### src/rtl/ram_pkg.sv
// Shared types and constants for the RAM port arbiter and its helpers.
package ram_pkg;

  localparam int RAM_WIDTH = 64;
  localparam int ADDR_SIZE = 12;

  // Identifies which of the two masters owns a grant or a response.
  typedef logic master_id_t;

  localparam master_id_t MID_M0 = 1'b0;
  localparam master_id_t MID_M1 = 1'b1;

  // One response-pipeline stage: an issued read and the master it belongs to.
  typedef struct packed {
    logic       valid;
    master_id_t id;
  } rsp_entry_t;

  // Converts a master id into a one-hot grant vector {m1, m0}.
  function automatic logic [1:0] id_to_onehot(input master_id_t id);
    logic [1:0] oh;
    if (id == MID_M1) begin
      oh = 2'b10;
    end else begin
      oh = 2'b01;
    end
    return oh;
  endfunction

endpackage

### src/rtl/rr_arb2.sv
// Two-request round-robin picker. The pointer selects the winner only when
// both masters request; it moves to the losing side whenever the caller
// reports that the current grant was actually taken (advance).
module rr_arb2
  import ram_pkg::*;
(
  input  logic       clk,
  input  logic       rst_n,
  input  logic [1:0] req,
  input  logic       advance,
  output logic [1:0] grant,
  output master_id_t grant_id
);

  master_id_t ptr_r;

  // Pick a winner: a lone requester always wins, a tie goes to the pointer.
  always_comb begin
    grant    = 2'b00;
    grant_id = MID_M0;
    case (req)
      2'b01: begin
        grant    = 2'b01;
        grant_id = MID_M0;
      end
      2'b10: begin
        grant    = 2'b10;
        grant_id = MID_M1;
      end
      2'b11: begin
        grant    = id_to_onehot(ptr_r);
        grant_id = ptr_r;
      end
      default: begin
        grant    = 2'b00;
        grant_id = MID_M0;
      end
    endcase
  end

  // Priority pointer: after a taken grant, favour the master that lost.
  always_ff @(posedge clk or negedge rst_n) begin
    if (!rst_n) begin
      ptr_r <= MID_M0;
    end else if (advance) begin
      ptr_r <= ~grant_id;
    end else begin
      ptr_r <= ptr_r;
    end
  end

endmodule

### src/rtl/ram_port_arbiter.sv
// Two-master arbiter in front of a RAM with independent read and write
// ports. Each port is arbitrated round-robin; a read that targets the same
// address as the same-cycle write is held back, and read data is routed to
// the issuing master after the fixed RAM read latency.
module ram_port_arbiter
  import ram_pkg::*;
#(
  parameter int ADDR_W = ADDR_SIZE,
  parameter int DATA_W = RAM_WIDTH,
  parameter int RD_LAT = 1
)
(
  input  logic              clk,
  input  logic              rst_n,
  input  logic              m0_cmd_valid,
  input  logic              m1_cmd_valid,
  output logic              m0_cmd_ready,
  output logic              m1_cmd_ready,
  input  logic              m0_cmd_we,
  input  logic              m1_cmd_we,
  input  logic [ADDR_W-1:0] m0_cmd_addr,
  input  logic [ADDR_W-1:0] m1_cmd_addr,
  input  logic [DATA_W-1:0] m0_cmd_wdata,
  input  logic [DATA_W-1:0] m1_cmd_wdata,
  output logic              m0_rsp_valid,
  output logic              m1_rsp_valid,
  output logic [DATA_W-1:0] m0_rsp_rdata,
  output logic [DATA_W-1:0] m1_rsp_rdata,
  output logic              ram_read,
  output logic              ram_write,
  output logic [ADDR_W-1:0] ram_rd_address,
  output logic [ADDR_W-1:0] ram_wr_address,
  output logic [DATA_W-1:0] ram_data_in,
  input  logic [DATA_W-1:0] ram_rdata
);

  logic [1:0]        rd_req_s;
  logic [1:0]        wr_req_s;
  logic [1:0]        rd_grant_s;
  logic [1:0]        wr_grant_s;
  master_id_t        rd_id_s;
  master_id_t        wr_id_s;
  logic [ADDR_W-1:0] rd_addr_s;
  logic [ADDR_W-1:0] wr_addr_s;
  logic [DATA_W-1:0] wr_data_s;
  logic              hazard_s;
  logic              rd_issue_s;
  logic              wr_issue_s;
  rsp_entry_t        rsp_head_s;
  rsp_entry_t        pipe_r [RD_LAT];

  assign rd_req_s = {m1_cmd_valid & ~m1_cmd_we, m0_cmd_valid & ~m0_cmd_we};
  assign wr_req_s = {m1_cmd_valid &  m1_cmd_we, m0_cmd_valid &  m0_cmd_we};

  rr_arb2 u_rd_arb (
    .clk      (clk),
    .rst_n    (rst_n),
    .req      (rd_req_s),
    .advance  (rd_issue_s),
    .grant    (rd_grant_s),
    .grant_id (rd_id_s)
  );

  rr_arb2 u_wr_arb (
    .clk      (clk),
    .rst_n    (rst_n),
    .req      (wr_req_s),
    .advance  (wr_issue_s),
    .grant    (wr_grant_s),
    .grant_id (wr_id_s)
  );

  // Select the winning commands and decide what actually issues. A read
  // colliding with the write address waits so it later sees the new data;
  // nothing issues while reset is held.
  always_comb begin
    rd_addr_s  = {ADDR_W{1'b0}};
    wr_addr_s  = {ADDR_W{1'b0}};
    wr_data_s  = {DATA_W{1'b0}};
    if (rd_id_s == MID_M1) begin
      rd_addr_s = m1_cmd_addr;
    end else begin
      rd_addr_s = m0_cmd_addr;
    end
    if (wr_id_s == MID_M1) begin
      wr_addr_s = m1_cmd_addr;
      wr_data_s = m1_cmd_wdata;
    end else begin
      wr_addr_s = m0_cmd_addr;
      wr_data_s = m0_cmd_wdata;
    end
    hazard_s   = (|rd_grant_s) && (|wr_grant_s) && (rd_addr_s == wr_addr_s);
    rd_issue_s = (|rd_grant_s) && !hazard_s && rst_n;
    wr_issue_s = (|wr_grant_s) && rst_n;
  end

  // Drive the RAM strobes and the per-master handshakes; idle outputs are zero.
  always_comb begin
    ram_read       = 1'b0;
    ram_write      = 1'b0;
    ram_rd_address = {ADDR_W{1'b0}};
    ram_wr_address = {ADDR_W{1'b0}};
    ram_data_in    = {DATA_W{1'b0}};
    if (rd_issue_s) begin
      ram_read       = 1'b1;
      ram_rd_address = rd_addr_s;
    end else begin
      ram_read       = 1'b0;
      ram_rd_address = {ADDR_W{1'b0}};
    end
    if (wr_issue_s) begin
      ram_write      = 1'b1;
      ram_wr_address = wr_addr_s;
      ram_data_in    = wr_data_s;
    end else begin
      ram_write      = 1'b0;
      ram_wr_address = {ADDR_W{1'b0}};
      ram_data_in    = {DATA_W{1'b0}};
    end
    m0_cmd_ready = (rd_issue_s && (rd_id_s == MID_M0)) || (wr_issue_s && (wr_id_s == MID_M0));
    m1_cmd_ready = (rd_issue_s && (rd_id_s == MID_M1)) || (wr_issue_s && (wr_id_s == MID_M1));
  end

  // Response pipeline: tracks issued reads until the RAM data is available.
  always_ff @(posedge clk or negedge rst_n) begin
    if (!rst_n) begin
      for (int i = 0; i < RD_LAT; i++) begin
        pipe_r[i] <= '{valid: 1'b0, id: MID_M0};
      end
    end else begin
      pipe_r[0] <= '{valid: rd_issue_s, id: rd_id_s};
      for (int i = 1; i < RD_LAT; i++) begin
        pipe_r[i] <= pipe_r[i-1];
      end
    end
  end

  assign rsp_head_s = pipe_r[RD_LAT-1];

  // Route returning RAM data to its owner; the other master sees zero.
  always_comb begin
    m0_rsp_valid = 1'b0;
    m1_rsp_valid = 1'b0;
    m0_rsp_rdata = {DATA_W{1'b0}};
    m1_rsp_rdata = {DATA_W{1'b0}};
    if (rsp_head_s.valid) begin
      if (rsp_head_s.id == MID_M1) begin
        m1_rsp_valid = 1'b1;
        m1_rsp_rdata = ram_rdata;
      end else begin
        m0_rsp_valid = 1'b1;
        m0_rsp_rdata = ram_rdata;
      end
    end else begin
      m0_rsp_valid = 1'b0;
      m1_rsp_valid = 1'b0;
    end
  end

endmodule

### config.mk
export PLATFORM = ihp-sg13g2
export DESIGN_NAME = ram_port_arbiter
export DESIGN_NICKNAME = d
export VERILOG_FILES = /design/src/rtl/ram_pkg.sv /design/src/rtl/rr_arb2.sv /design/src/rtl/ram_port_arbiter.sv
export SDC_FILE = /design/constraint.sdc
export NUM_CORES = 1
export LEC_CHECK = 0
export ABC_CLOCK_PERIOD_IN_PS = 1700
export BUFFER_PORTS_ARGS = -buffer_cell sg13g2_buf_2
export CORE_MARGIN = 20
export CORE_UTILIZATION = 31
export DETAILED_ROUTE_END_ITERATION = 10
export PLACE_DENSITY = 0.87
export SETUP_SLACK_MARGIN = 0.2
export SYNTH_ARGS = -nofsm -noshare
export SYNTH_HDL_FRONTEND = slang
export SYNTH_SLANG_ARGS = --single-unit
### constraint.sdc
create_clock -name clk -period 1.7 [get_ports clk]
set_input_delay 0.34 -clock clk [delete_from_list [all_inputs] [get_ports clk]]
set_output_delay 0.34 -clock clk [all_outputs]
set_load 0.02 [all_outputs]
### Word level (Yosys, flattened, before mapping)

Index checks and enable logic that the tools add are counted.

| word-level totals | value |
|---|---|
| bits in registers | 4 |
| bits of input ports | 222 |
| logic and storage cells | 55 |

| operators by class | value |
|---|---|
| equality and inequality tests | 7 |
| mux-type cells | 22 |
| bitwise operators | 8 |
| reductions and logical operators | 14 |

Operators by type and width:

| operator | count |
|---|---|
| two-way mux 64 bit | 6 |
| two-way mux 12 bit | 4 |
| equality test 12 bit | 1 |
| one-hot mux 2 bit (3 select lines) | 2 |
| logical AND 1 bit | 9 |
| equality test 2 bit (second input constant) | 4 |
| two-way mux 1 bit | 6 |
| AND 1 bit | 4 |
| equality test 2 x 1 -> 1 bit (second input constant) | 2 |
| two-way mux 2 bit | 2 |
| NOT 1 bit | 4 |
| one-hot mux 1 bit (2 select lines) | 2 |
| OR reduction 2 bit | 2 |
| logical OR 1 bit | 2 |
| logical NOT 1 bit | 1 |

### Logic depth before layout (Yosys ltp)

Gate-level depths: netlist (run 1).

| logic depth | value |
|---|---|
| depth after elaboration | 12 |
| depth in mapped cells | 9 |
| gate-level depth less buffers | 6 |

### Hierarchy

From an unflattened synthesis (run 1), not the netlist that was laid out.

| unflattened totals | value |
|---|---|
| cells, all modules | 509 |
| area, all modules | 4,572.3 um^2 |

By module, submodules not included:

| module | times used | cells an instance | area an instance (um^2) |
|---|---|---|---|
| ram_port_arbiter | 1 | 491 | 4,343.7 |
| rr_arb2 | 2 | 9 | 114.3 |

### Worst setup path after synthesis (run 1)

No wires, ideal clock.

| timing path | value |
|---|---|
| path type | input -> output |
| start point | input m0_cmd_we |
| end point | output m0_cmd_ready |
| data arrival time | 1,186 ps |
| path slack | 174 ps |
| stages | 7 |
| cell sequence | nor2b_2 -> a21o_1 -> a221oi_1 -> nor4_2 -> a21o_2 -> buf_8 -> o21ai_1 |

| on the way | value |
|---|---|
| word-level cells in the longest chain between the ends | 12 |

RTL lines:

| what | line | source |
|---|---|---|
| start, declared | ram_port_arbiter.sv:19 | `input logic m0_cmd_we,` |
| NOT 1 bit | ram_port_arbiter.sv:52 | `assign rd_req_s = {m1_cmd_valid & ~m1_cmd_we, m0_cmd_valid & ~m0_cmd_we};` |
| AND 1 bit | ram_port_arbiter.sv:52 |  |
| equality test 2 bit / equality test 2 x 1 -> 1 bit (equally long branches) | rr_arb2.sv:21 | `case (req)` |
| one-hot mux 1 bit (2 select lines) / one-hot mux 2 bit (3 select lines) (equally long branches) | rr_arb2.sv:21 |  |
| two-way mux 12 bit / OR reduction 2 bit (equally long branches) | ram_port_arbiter.sv:80, ram_port_arbiter.sv:92, ram_port_arbiter.sv:93 |  |
| equality test 12 bit / logical AND 1 bit (equally long branches) | ram_port_arbiter.sv:92 | `hazard_s = (\|rd_grant_s) && (\|wr_grant_s) && (rd_addr_s == wr_addr_s);` |
| logical AND 1 bit | ram_port_arbiter.sv:92 |  |
| logical NOT 1 bit | ram_port_arbiter.sv:93 | `rd_issue_s = (\|rd_grant_s) && !hazard_s && rst_n;` |
| logical AND 1 bit (2 in a row) | ram_port_arbiter.sv:93 |  |
| logical AND 1 bit | ram_port_arbiter.sv:120 | `m0_cmd_ready = (rd_issue_s && (rd_id_s == MID_M0)) \|\| (wr_issue_s && (wr_id_s == MID_M0));` |
| logical OR 1 bit * | ram_port_arbiter.sv:120 |  |
| end, declared | ram_port_arbiter.sv:17 | `output logic m0_cmd_ready,` |

Mark *: on every way between the ends. The rest lies on a longest branch, timed or not.

### Final worst setup path (run 1)

| timing path | value |
|---|---|
| start point | input m1_cmd_we |
| end point | output m0_cmd_ready |

| on the way | value |
|---|---|
| word-level cells in the longest chain between the ends | 12 |

RTL lines:

| what | line | source |
|---|---|---|
| start, declared | ram_port_arbiter.sv:20 | `input logic m1_cmd_we,` |
| NOT 1 bit | ram_port_arbiter.sv:52 |  |
| AND 1 bit | ram_port_arbiter.sv:52 |  |
| equality test 2 bit / equality test 2 x 1 -> 1 bit (equally long branches) | rr_arb2.sv:21 |  |
| one-hot mux 1 bit (2 select lines) / one-hot mux 2 bit (3 select lines) (equally long branches) | rr_arb2.sv:21 |  |
| two-way mux 12 bit / OR reduction 2 bit (equally long branches) | ram_port_arbiter.sv:80, ram_port_arbiter.sv:92, ram_port_arbiter.sv:93 |  |
| equality test 12 bit / logical AND 1 bit (equally long branches) | ram_port_arbiter.sv:92 |  |
| logical AND 1 bit | ram_port_arbiter.sv:92 |  |
| logical NOT 1 bit | ram_port_arbiter.sv:93 |  |
| logical AND 1 bit (2 in a row) | ram_port_arbiter.sv:93 |  |
| logical AND 1 bit | ram_port_arbiter.sv:120 |  |
| logical OR 1 bit * | ram_port_arbiter.sv:120 |  |

Marks and branches as above.

==> results.txt, run 1 <==
The run finished, with violations left. The fraction of the cycle the final worst path needs came out at 113%. The proportion of synthesized area in mux cells came out at less than 1%.

The cell depth of the worst hold path is 1. In this run the worst setup path begins at m1_cmd_we. The largest single stage delay on the critical path is 0.21 ns.

The total via count after detailed routing came out at between 5k and 6k. The type of the most critical hold path is register to register. The final reports fail on negative setup slack. The xor and xnor fraction of the mapped netlist area is between 3 and 4%.

The TritonCTS sink count is 4. The largest net degree at the start of global routing is 9. The Metal4 usage came out at under 10%.

In this run the most critical hold path is launched from u_rd_arb.ptr_r. The worst setup path is launched from an input pin. The max-slew headroom at the worst pin came out at between 90 and 100%. The summed instance area of the synthesized netlist came out at slightly above 4000 sq um. The critical-path maximum fanout is 6.

The I/O pin count is 444. The critical path goes through buf_8 -> nor3_1 -> a21o_1 -> a221oi_1 -> nor4_2 -> a21o_2 -> buf_2 -> o21ai_1 -> buf_2. Setup repair after global routing could not meet its margin everywhere. The routed design has a little under 40000 um of wire.

The basic-gate share of the synthesized area counting and, or, nand and nor cells is 43.5%. The remaining routing DRC violations is 0. The longest clock path from root to sink contains 2 buffers. The setup-violating endpoint count in the final report came out at between 80 and 90. The H-tree depth came out at 1. The number of antenna violations at the first check in global routing is 0. The height of the die is about 160 um. For this run, the register share of the synthesized area comes to 4.76%. The tree is rooted in a buf_4. For this configuration, the core starts out at a cell density of between 30% and 40%. The insertion delay to the later sink of the worst-skew pair is ~0.15 ns. In this run the cell area measured after placement is ~8400 sq um. The dominant synthesized flop cell is dfrbpq_1. The floorplan has 29 rows.

The repair_antennas step left the layout with diodes totalling 0. In this run the mean area of a mapped cell was 9.58 sq um. The power density over the cells is roughly 130 nW/um^2. The clock-pin slew on the worst setup and hold paths is 0.03 ns. At the worst endpoint, the arrival time is ~1.6 ns.

The first-pass GRT wire length is 47400 um. The fraction of layout instances using a drive strength above 1 came out at just over 60%. Derived from the worst setup path, the maximum achievable clock frequency is ~520 MHz.

At the pin with the least slew margin, the transition time is between 0.2 and 0.25 ns. The final-report max-slew violation count is 0. The routed length per instance is roughly 42 um. The flow inserted 0 tap cells. The final global-route overflow total is 0. The global-route track usage on Metal3 came out at 30.2%.

The max-cap check violation count came out at 0. The final weighted congestion of routability-driven global placement is approximately 0.78. The worst setup path endpoint is m0_cmd_ready. TritonCTS built the clock tree. The setup path with the least slack is of type input pin to primary output. Once detailed placement completed, the half-perimeter wirelength came to about 26000 um. The design draws ~1.4 mW. The first TritonRoute pass finished after 5 iterations.

The launching point of the worst reg2reg path is u_rd_arb.ptr_r. The data required time at the worst endpoint came out at about 1.4 ns. The Metal2 demand-to-capacity share in global routing is roughly 43%. The number of nets handed over by synthesis was between 600 and 700. The count of buffers from port buffering came out at ~440. The via count of the first global-routing pass is 5091. The final count of hold timing violations is 0. The post-detailed-route via-to-cell ratio came out at around 6.2. The number of warnings reported in the yosys synthesis log came out at 1. After synthesis the netlist holds a flip-flop and latch count of 4.

The all-layer global routing usage came out at a little under a fifth. The width of the chip is about 160 um. The slowest stage of the critical path belongs to the cell a21o_2. The core outline area is around 13000 sq um. In the synthesized netlist, the number of instances is 430. The number of buffers inserted for hold repair after clock tree synthesis is 0. The largest vdd supply drop is ~1.6 mV. The number of max-fanout violations in the final report came out at 0. The number of violations reported at the end of detailed-routing iteration 0 came out at 768.

Synthesis instantiated 30 different standard cells from the library. The final critical delay including setup and external delays is 1.92 ns. The most prevalent standard cell on the critical path is buf_2. The path depth of the worst reg2reg path is 8.

Clock skew on the completed layout was measured at slightly below 0.0007 ns. Summing all non-filler instances in the final layout gives an area of about 11000 sq um. The floorplan step defined a die boundary enclosing roughly 24000 sq um. After synthesis, the largest family of logic cells by area is simple AND/OR/NAND/NOR gates. The worst register-to-register path ends at u_rd_arb.ptr_r. In this run the most used layer during global routing was Metal2.

Counting the buffers created by CTS gives 3. The kind of end point of the critical path is a primary output. The setup slack after layout came out at -0.217 ns. The leakage power is between 200 and 300 nW. The synthesis-to-finish area growth came out at 169%. The synthesized netlist devotes approximately 27% of its cell area to compound gates. The count of antenna-violating nets left after detailed routing came out at 0. The worst-case register-to-register setup slack came out at ~0.23 ns. The final layout contains roughly 1.2k nets.
## kinds of logic after synthesis
logic type      count (synthesis)
buf+inv                       108
simple gates                  204
xor+xnor                       10
mux                             1
compound gates                103
flops                           4
## cells in the mapped netlist, types with 2 or more instances
cell / n / area, sq um
a21o_1: 2 / 25.4
a21oi_1: 16 / 145
a21oi_2: 10 / 145
a22oi_1: 65 / 705
and2_1: 131 / 1190
buf_1: 22 / 160
buf_4: 9 / 131
buf_8: 5 / 118
dfrbpq_1: 4 / 196
inv_1: 69 / 376
nand2_1: 52 / 377
nor2_1: 2 / 14.5
nor2b_1: 7 / 63.5
nor2b_2: 2 / 25.4
nor3_1: 2 / 18.1
nor4_1: 2 / 21.8
o21ai_1: 8 / 72.6
xor2_1: 10 / 145
## sequential cells by signal, indices dropped and copies added, names as in the netlist
signal	count
u_wr_arb.ptr_r	1
pipe_r	2
u_rd_arb.ptr_r	1
## power by group
group / switching [mW] / total [mW] / internal, mW
registers: 0.00851 / 0.149 / 0.140
clock network: 0.0266 / 0.0907 / 0.0640
logic: 0.549 / 1.15 / 0.604
## per-layer routing
metal | vias up | wire, um
Metal1 | 2394 | -
Metal2 | 2733 | 15700
Metal3 | 634 | 18200
Metal4 | 49 | 5030
Metal5 | - | 483
## layout by cell type (no fill, tap or decap), types with 5 or more instances in the layout
master,Yosys,routed
nand2_2,1,13
inv_1,69,36
a22oi_1,65,65
inv_2,1,33
nand2_1,52,40
and2_1,131,131
o21ai_1,8,8
buf_1,22,44
buf_8,5,107
buf_2,1,370
xor2_1,10,10
nor2b_1,7,5
buf_16,1,21
a21oi_2,10,23
## layout make-up
cell class | count | area (sq um)
fill | 368 | 1510
sequential | 4 | 196
inverter | 70 | 454
clock buffer | 3 | 43.5
multi-input combinational | 318 | 3220
timing repair buffer | 542 | 7150
## critical path, delay by kind of cell
kind                   cells  cell delay (ns)
AND/OR/NAND/NOR            2             0.35
AO/OA/AOI/OAI              4             0.56
buffers and inverters      3             0.32
## stage by stage
stage          hold slack [ns]  std cells  util (%)  worst slack, ns  setup TNS, ns
2_1_floorplan            0.311        430         -            0.201              0
3_3_place_gp             0.339        900      66.6           0.0328              0
3_5_place_dp             0.334        902      66.7           -0.283          -2.89
4_1_cts                  0.342        921      82.4         -0.00780        -0.0148
5_1_grt                  0.362        937      88.0           -0.243         -10.46
6_report                 0.351        937      88.0           -0.217          -7.60
## worst min path at each step
stage                     end  slack [ns]
3_3_place_gp   u_rd_arb.ptr_r        0.34
6_report       u_rd_arb.ptr_r        0.35
4_1_cts        u_rd_arb.ptr_r        0.34
3_5_place_dp   u_rd_arb.ptr_r        0.33
2_1_floorplan  u_rd_arb.ptr_r        0.31
5_1_grt        u_rd_arb.ptr_r        0.36
## what timing repair did
item | 4_1_cts | 5_1_grt
resized for setup | 159 | 86
setup endpoints to repair | 96 | 107
setup buffers | 17 | 16
endpoints found under the hold margin | 0 | 0
pin swaps | 70 | 32
(Power assumes the default switching activity.)
==> inputs of run 2 (changes only) <==
==> constraint.sdc (replaced) <==
create_clock -name clk -period 1.7 [get_ports clk]
set_input_delay 0.34 -clock clk [delete_from_list [all_inputs] [get_ports clk]]
set_output_delay 0.34 -clock clk [all_outputs]
set_load 0.01 [all_outputs]
==> run 2 against run 1 <==
  * The flow still finishes with violations (negative setup slack)
  * Register-to-register slack improved by 0.16 ns
  * Hold slack got worse by 0.0063 ns
  * Cell count down 0.96%
  * Utilization fell by 12 points
  * Wire length shrank 19%
  * Via count fell by 13%
  * Combinational power decreased by 25%
  * Sequential share of layout area is 0.27 points higher
  * First-iteration DRC count down 23%
  * Total power fell by 21%
  * Clock power hardly changed
  * Global-route usage decreased by 3.4 points
  * Critical path type unchanged
  * Largest power group unchanged
==> results.txt, run 2 (same netlist as run 1, synthesis figures left out) <==
The worst path arrival time is 1.39 ns (-0.19 ns). The I/O pin count came to 444 (unchanged). The height of the die came out at 155 um (unchanged). The register with the most flip-flops in the final layout is pipe_r. The max-cap check violation count came out at 0 (unchanged). The antenna diode count was 0 (unchanged). The fraction of the cycle the final worst path needs came to 102% (-11 points). The transition time of the tightest slew-check pin is 0.168 ns (-0.0548 ns). Setup repair after global routing could not meet its margin everywhere. The wire length after detailed routing is 32000 um (-19%).

The number of search-and-repair iterations in the first detailed-routing pass is 4 (-1). The post-detailed-route via-to-cell ratio is 5.42 (-13%). The library cells used most frequently in the layout, excluding fill and tap cells, are buf_2 (438), and2_1 (130), inv_1 (68), a22oi_1 (65), nand2_1 (51). The number of violations reported at the end of detailed-routing iteration 0 is 592 (-23%). The detailed-placement wirelength estimate came out at 25700 um (-0.70%). The most critical setup path has its startpoint at m0_cmd_we. The flow ran to the end, but the final reports show violations. The leakage power was 312 nW (+8.9%). The largest vdd supply drop came out at 3.15 mV (+95%). The final global-route overflow total is 0 (unchanged). The final critical delay including setup and external delays is 1.73 ns (-0.188 ns). The startpoint identified for the worst register-to-register timing path is u_wr_arb.ptr_r. The final count of hold timing violations came to 0 (unchanged). The number of buffers inserted for hold repair after clock tree synthesis is 0 (unchanged). The setup-violating endpoint count in the final report came out at 11 (-87%).

The final-report max-slew violation count came out at 0 (unchanged). The width of the chip was 155 um (unchanged). The largest registers in the layout are pipe_r (2), u_rd_arb.ptr_r (1), u_wr_arb.ptr_r (1).

The wire length on Metal3 came to 15500 um (-15%). The kind of end point of the critical path is a primary output. The final weighted congestion of routability-driven global placement is 0.804 (+3.6%).

The worst slack at placement came out at -0.0430 ns (+0.240 ns). The number of placement rows came out at 29 (unchanged). The starting density of the core is 32.8% (unchanged). The clock-pin slew on the worst setup and hold paths was 0.03 ns (about the same). The synthesis-to-finish area growth is 133%. The path depth of the worst reg2reg path came out at 8 (unchanged).

The setup slack after layout came out at -0.0291 ns (+0.188 ns). The floorplan die area came out at 24100 sq um (unchanged). The fraction of layout instances using a drive strength above 1 came out at 56.9% (-5.2 points). The largest net degree at the start of global routing came out at 9 (unchanged). The maximum achievable frequency came out at 578 MHz (+11%).

The Metal2 wire length came out at 13600 um (-13%). The startpoint identified for the worst hold timing path is u_rd_arb.ptr_r. The all-layer global routing usage is 15.4% (-3.4 points). The remaining routing DRC violations came to 0 (unchanged).

The max-slew headroom at the worst pin is 93.3% (+2.2 points). The TritonCTS sink count came out at 4 (unchanged). The worst hold path belongs to the class register to register.

The clock tree from TritonCTS is built. The maximum clock skew at final layout is 0.00387 ns (+0.00318 ns). The core outline area is 12600 sq um (unchanged).

The total via count after detailed routing is 5028 (-13%). The via count of the first global-routing pass is 4568 (-10%). The number of antenna violations at the first check in global routing came out at 0 (unchanged). The worst setup path is of the input pin to primary output kind. The data required time at the worst endpoint was 1.36 ns (about the same). The number of max-fanout violations in the final report is 0 (unchanged). The first-pass GRT wire length is 39700 um (-16%). The insertion delay to the later sink of the worst-skew pair came to 0.16 ns (about the same). The final reports fail on negative setup slack.

The critical-path maximum fanout came out at 8 (+2). The power density over the cells is 114 nW/um^2 (-9.0%). The number of buffers on the longest clock path came to 2 (unchanged).

The most common cell after layout, fill and taps aside is buf_2. The final core area utilization is 76.2% (-12 points). The number of tap instances was 0 (unchanged).

The count of buffers from port buffering came out at 443 (unchanged). The count of antenna-violating nets left after detailed routing was 0 (unchanged). The tree is rooted in a buf_4. The number of nets in the finished design is 1152 (-0.78%). The routed length per instance came out at 34.5 um (-18%). The CTS buffer count is 3 (unchanged).

The cell depth of the worst hold path came to 1 (unchanged). The flip-flop count of the largest register, all copies and words added came out at 2 (unchanged). The H-tree depth came to 1 (unchanged). The wire length on Metal4 came out at 2580 um (-49%).

The worst setup path is launched from an input pin.
## run 2: cell count changes in the layout (fill, tap and decap cells not counted), moves of 2 or more
cell | before | now
nand2_2 | 13 | 2
buf_1 | 44 | 42
buf_8 | 107 | 39
buf_2 | 370 | 438
nand2_1 | 40 | 51
a21oi_2 | 23 | 16
inv_1 | 36 | 68
a21oi_1 | 3 | 10
inv_2 | 33 | 2
buf_16 | 21 | 13
## run 2: per-layer routing
layer	share of wire (%)	track usage [%]	up-vias
Metal1	-	-	2374
Metal2	43	34.5	2261
Metal3	48	26.5	369
Metal4	8.1	1.02	24
Metal5	0.93	0.488	-
## run 2: metrics by stage
step	power, mW	instances	cell area, sq um	hold slack [ns]	setup TNS (ns)
6_report	1.10	928	9590	0.345	-0.131
5_1_grt	1.16	928	9590	0.364	-0.615
4_1_cts	1.01	918	9140	0.347	0
3_5_place_dp	0.821	896	8230	0.338	-0.0991
3_3_place_gp	0.811	896	8230	0.328	-0.00434
2_1_floorplan	0.424	430	4120	0.311	0
## run 2: where the power goes
part	switching, mW	internal [mW]	total [mW]
combinational	0.386	0.474	0.860
clock	0.0267	0.0640	0.0909
sequential	0.00674	0.140	0.147
total	0.419	0.678	1.10
## run 2: area by class of cell
| cell class | count | area (sq um) |
|---|---|---|
| clock buffer | 3 | 43.5 |
| fill | 542 | 2990 |
| inverter | 70 | 385 |
| multi-input combinational | 318 | 3160 |
| sequential | 4 | 196 |
| timing repair buffer | 533 | 5800 |
## run 2: final timing paths
check	endpoint	slack (ns)
setup reg to reg	u_rd_arb.ptr_r	0.39
hold reg to reg	u_rd_arb.ptr_r	0.34
min in group asynchronous	u_rd_arb.ptr_r	0.43
hold / removal	u_rd_arb.ptr_r	0.34
max in group asynchronous	pipe_r[0]	1.25
setup / recovery	ram_rd_address[3]	-0.03
## run 2: timing repair
action                                  in CTS  in global routing
pin swaps                                   65                 17
endpoints found under the setup margin      88                112
gates resized for setup                     72                 44
setup buffers                               19                 10
## run 2: worst max-delay path, stage by stage
cell and delay (ns):
buf_16 0.05, nor2b_2 0.11, a21oi_2 0.12, and2_1 0.11, nor4_2 0.15, a21o_2 0.19, buf_8 0.10, buf_1 0.08
a21oi_2 0.04, buf_2 0.09
==> inputs of run 3 (changes only) <==
ABC_CLOCK_PERIOD_IN_PS = 1600   (was 1700)
CORE_ASPECT_RATIO = 0.75   (was default)
SLEW_MARGIN = 20   (was default)
clock period = 1.6 ns   (was 1.7 ns; I/O delays follow)
==> run 3 against run 2 <==
  * The run still ends with negative setup slack unresolved
  * Sequential power increased by 7%
  * Critical path depth increased by 1
  * Utilization increased by 3.1 points
  * Non-clock buffer count increased by 9
  * Combinational power increased by 9.1%
  * Wire length decreased by 3.8%
  * Cell area increased by 4.0%
  * Sequential cell count unchanged
  * Via count decreased by 1.5%
  * Register-to-register slack got worse by 0.10 ns
  * Clock power increased by 6.7%
  * Critical path type unchanged
==> results.txt, run 3 (same netlist as run 1, synthesis figures left out) <==
The worst setup path is captured at a primary output. The I/O pin count came out at 444 (unchanged). The floorplan die area is 24200 sq um (+0.40%). The Metal2 wire length is 14100 um (+3.8%).

The CTS buffer count was 3 (unchanged). TritonCTS built the clock tree. The routed length per instance came to 32.8 um (-4.7%). The clock-pin slew on the worst setup and hold paths came out at 0.03 ns (about the same). Clock tree synthesis selected as its root buffer the cell buf_4. The antenna diode count is 0 (unchanged). Leaving out fill and tap cells, the most frequent cells in the layout are buf_2 (445), and2_1 (129), inv_1 (68), a22oi_1 (65), buf_1 (40).

Dividing the final minimum period by the clock period gives 104%. The flip-flop count of the largest register, all copies and words added is 2 (unchanged). The TritonCTS sink count came out at 4 (unchanged).

The final weighted congestion of routability-driven global placement is 0.775 (-3.6%). Counting flops per register, the top entry is pipe_r. The count of buffers from port buffering is 443 (unchanged). The max-slew headroom at the worst pin is 93.5% (+0.24 points). After detailed routing, no signal wire sits above Metal5. The number of tap instances is 0 (unchanged). The number of max-fanout violations in the final report was 0 (unchanged). The critical-path maximum fanout came out at 8 (unchanged).

The height of the die came out at 140 um (-9.9%). The core outline area is 12600 sq um (about the same). The post-detailed-route via-to-cell ratio came out at 5.29 (-2.4%). The power density over the cells came to 120 nW/um^2 (+4.6%). The number of search-and-repair iterations in the first detailed-routing pass came to 4 (unchanged).

The maximum achievable frequency is between 600 and 700 MHz. The wire length on Metal3 came to 14800 um (-4.7%). The worst hold path belongs to the class register to register. Setup repair after global routing could not meet its margin everywhere. The final-report max-slew violation count was 0 (unchanged).

The largest registers in the layout are pipe_r (2), u_rd_arb.ptr_r (1), u_wr_arb.ptr_r (1). The maximum clock skew at final layout is 0.00167 ns (-0.00220 ns). The number of violations reported at the end of detailed-routing iteration 0 is 431 (-27%). The wire length after detailed routing is 30800 um (-3.8%).

The total via count after detailed routing is 4955 (-1.5%). The worst slack at placement was -0.0561 ns (-0.0132 ns). The fraction of layout instances using a drive strength above 1 is 59.9% (+3.0 points).

The final critical delay including setup and external delays is around 1.7 ns. The largest net degree at the start of global routing came out at 9 (unchanged). The fill cell total of the finished layout is 562 (+3.7%). The storage element area is 198 sq um (+0.93%). The synthesis-to-finish area growth is 142%.

The H-tree depth came out at 1 (unchanged). Leaving out fill and tap cells, the most frequent cell in the layout is buf_2. The largest vdd supply drop came out at 3.44 mV (+9.3%). The detailed-placement wirelength estimate is 25900 um (+0.50%). The remaining routing DRC violations came out at 0 (unchanged). The setup path with the least slack is of type input pin to primary output. The insertion delay to the later sink of the worst-skew pair is 0.15 ns (about the same). The run finished, with violations left. The final-layout setup total negative slack is -0.451 ns (-0.319 ns).

The number of nets in the finished design came to 1161 (+0.78%). The number of buffers on the longest clock path came out at 2 (unchanged). The starting density of the core was 32.8% (about the same). The final count of hold timing violations came out at 0 (unchanged).

The transition time of the tightest slew-check pin is 0.162 ns (-0.00611 ns). The worst-case hold slack came to 0.354 ns (+0.00958 ns). The count of antenna-violating nets left after detailed routing is 0 (unchanged). The final reports fail on negative setup slack. The all-layer global routing usage is 15.9% (+0.48 points). The setup-violating endpoint count in the final report came out at 22 (+11).

The worst path arrival time came out at 1.34 ns (-0.05 ns). The final global-route overflow total is 0 (unchanged). The number of buffers inserted for hold repair after clock tree synthesis is 0 (unchanged). The wire length on Metal4 came out at 1550 um (-40%). The via count of the first global-routing pass came out at 4674 (+2.3%). The first-pass GRT wire length was 41100 um (+3.6%). The setup slack after layout is -0.0625 ns (-0.0334 ns). STA classifies the critical path startpoint as an input pin. The width of the chip is 173 um (+11%).

The number of antenna violations at the first check in global routing is 0 (unchanged). The max-cap check violation count is 0 (unchanged). The number of placement rows is 25 (-14%).

The area of combinational cells with multiple inputs is 3240 sq um (+2.6%). The leakage power came out at 288 nW (-7.6%). The data required time at the worst endpoint is 1.28 ns (-0.08 ns).
run 3: cell types whose count changed in the layout (fill, tap and decap cells not counted), sizes merged:
cell,delta
buf,+9
run 3: area by class of cell:
class,count,share of cell area (%)
Multi-Input combinational cell,318,32.5
Sequential cell,4,1.98
Inverter,70,3.97
Clock buffer,3,0.437
Timing Repair Buffer,542,61.1
run 3: final timing paths:
| check | startpoint | to | cells after the start | slack, ns |
|---|---|---|---|---|
| worst max-delay path | m1_cmd_we | m0_cmd_ready | 11 | -0.06 |
| worst min-delay path | u_rd_arb.ptr_r | u_rd_arb.ptr_r | 1 | 0.35 |
| worst max register to register | u_rd_arb.ptr_r | u_rd_arb.ptr_r | 8 | 0.29 |
| worst min register to register | u_rd_arb.ptr_r | u_rd_arb.ptr_r | 1 | 0.35 |
| max in group asynchronous | rst_n | u_rd_arb.ptr_r | 2 | 1.06 |
| min in group asynchronous | rst_n | u_wr_arb.ptr_r | 2 | 0.52 |
run 3: stage by stage:
step / util [%] / area, sq um / total power [mW] / instances
6_report: 79.4 / 9970 / 1.19 / 937
5_1_grt: 79.4 / 9970 / 1.25 / 937
4_1_cts: 78.1 / 9810 / 1.15 / 932
3_5_place_dp: 66.3 / 8340 / 0.882 / 908
3_3_place_gp: 66.3 / 8330 / 0.868 / 907
2_1_floorplan: - / 4120 / 0.451 / 430
run 3: repair_timing:
action,4_1_cts,5_1_grt
gates resized for setup,135,23
cloned,0,0
pin swaps,84,37
setup buffers,21,5
setup endpoints to repair,107,123
run 3: power breakdown:
part / switching [mW] / internal, mW
clock: 0.0289 / 0.0680
combinational: 0.414 / 0.524
sequential: 0.00828 / 0.150
total: 0.451 / 0.742
run 3: worst max-delay path: stages:
cell and delay, ns:
buf_16 0.06, buf_1 0.07, nor2b_2 0.08, o21ai_1 0.08
buf_2 0.10, inv_2 0.04, a22oi_1 0.10, a21o_2 0.19
buf_8 0.11, o21ai_1 0.09, buf_2 0.11
run 3: per-layer routing:
metal,track usage (%),vias to the layer above
Metal2,36.7,2297
Metal4,1.04,16
Metal5,0.603,-
Metal3,26.5,243
Metal1,-,2399
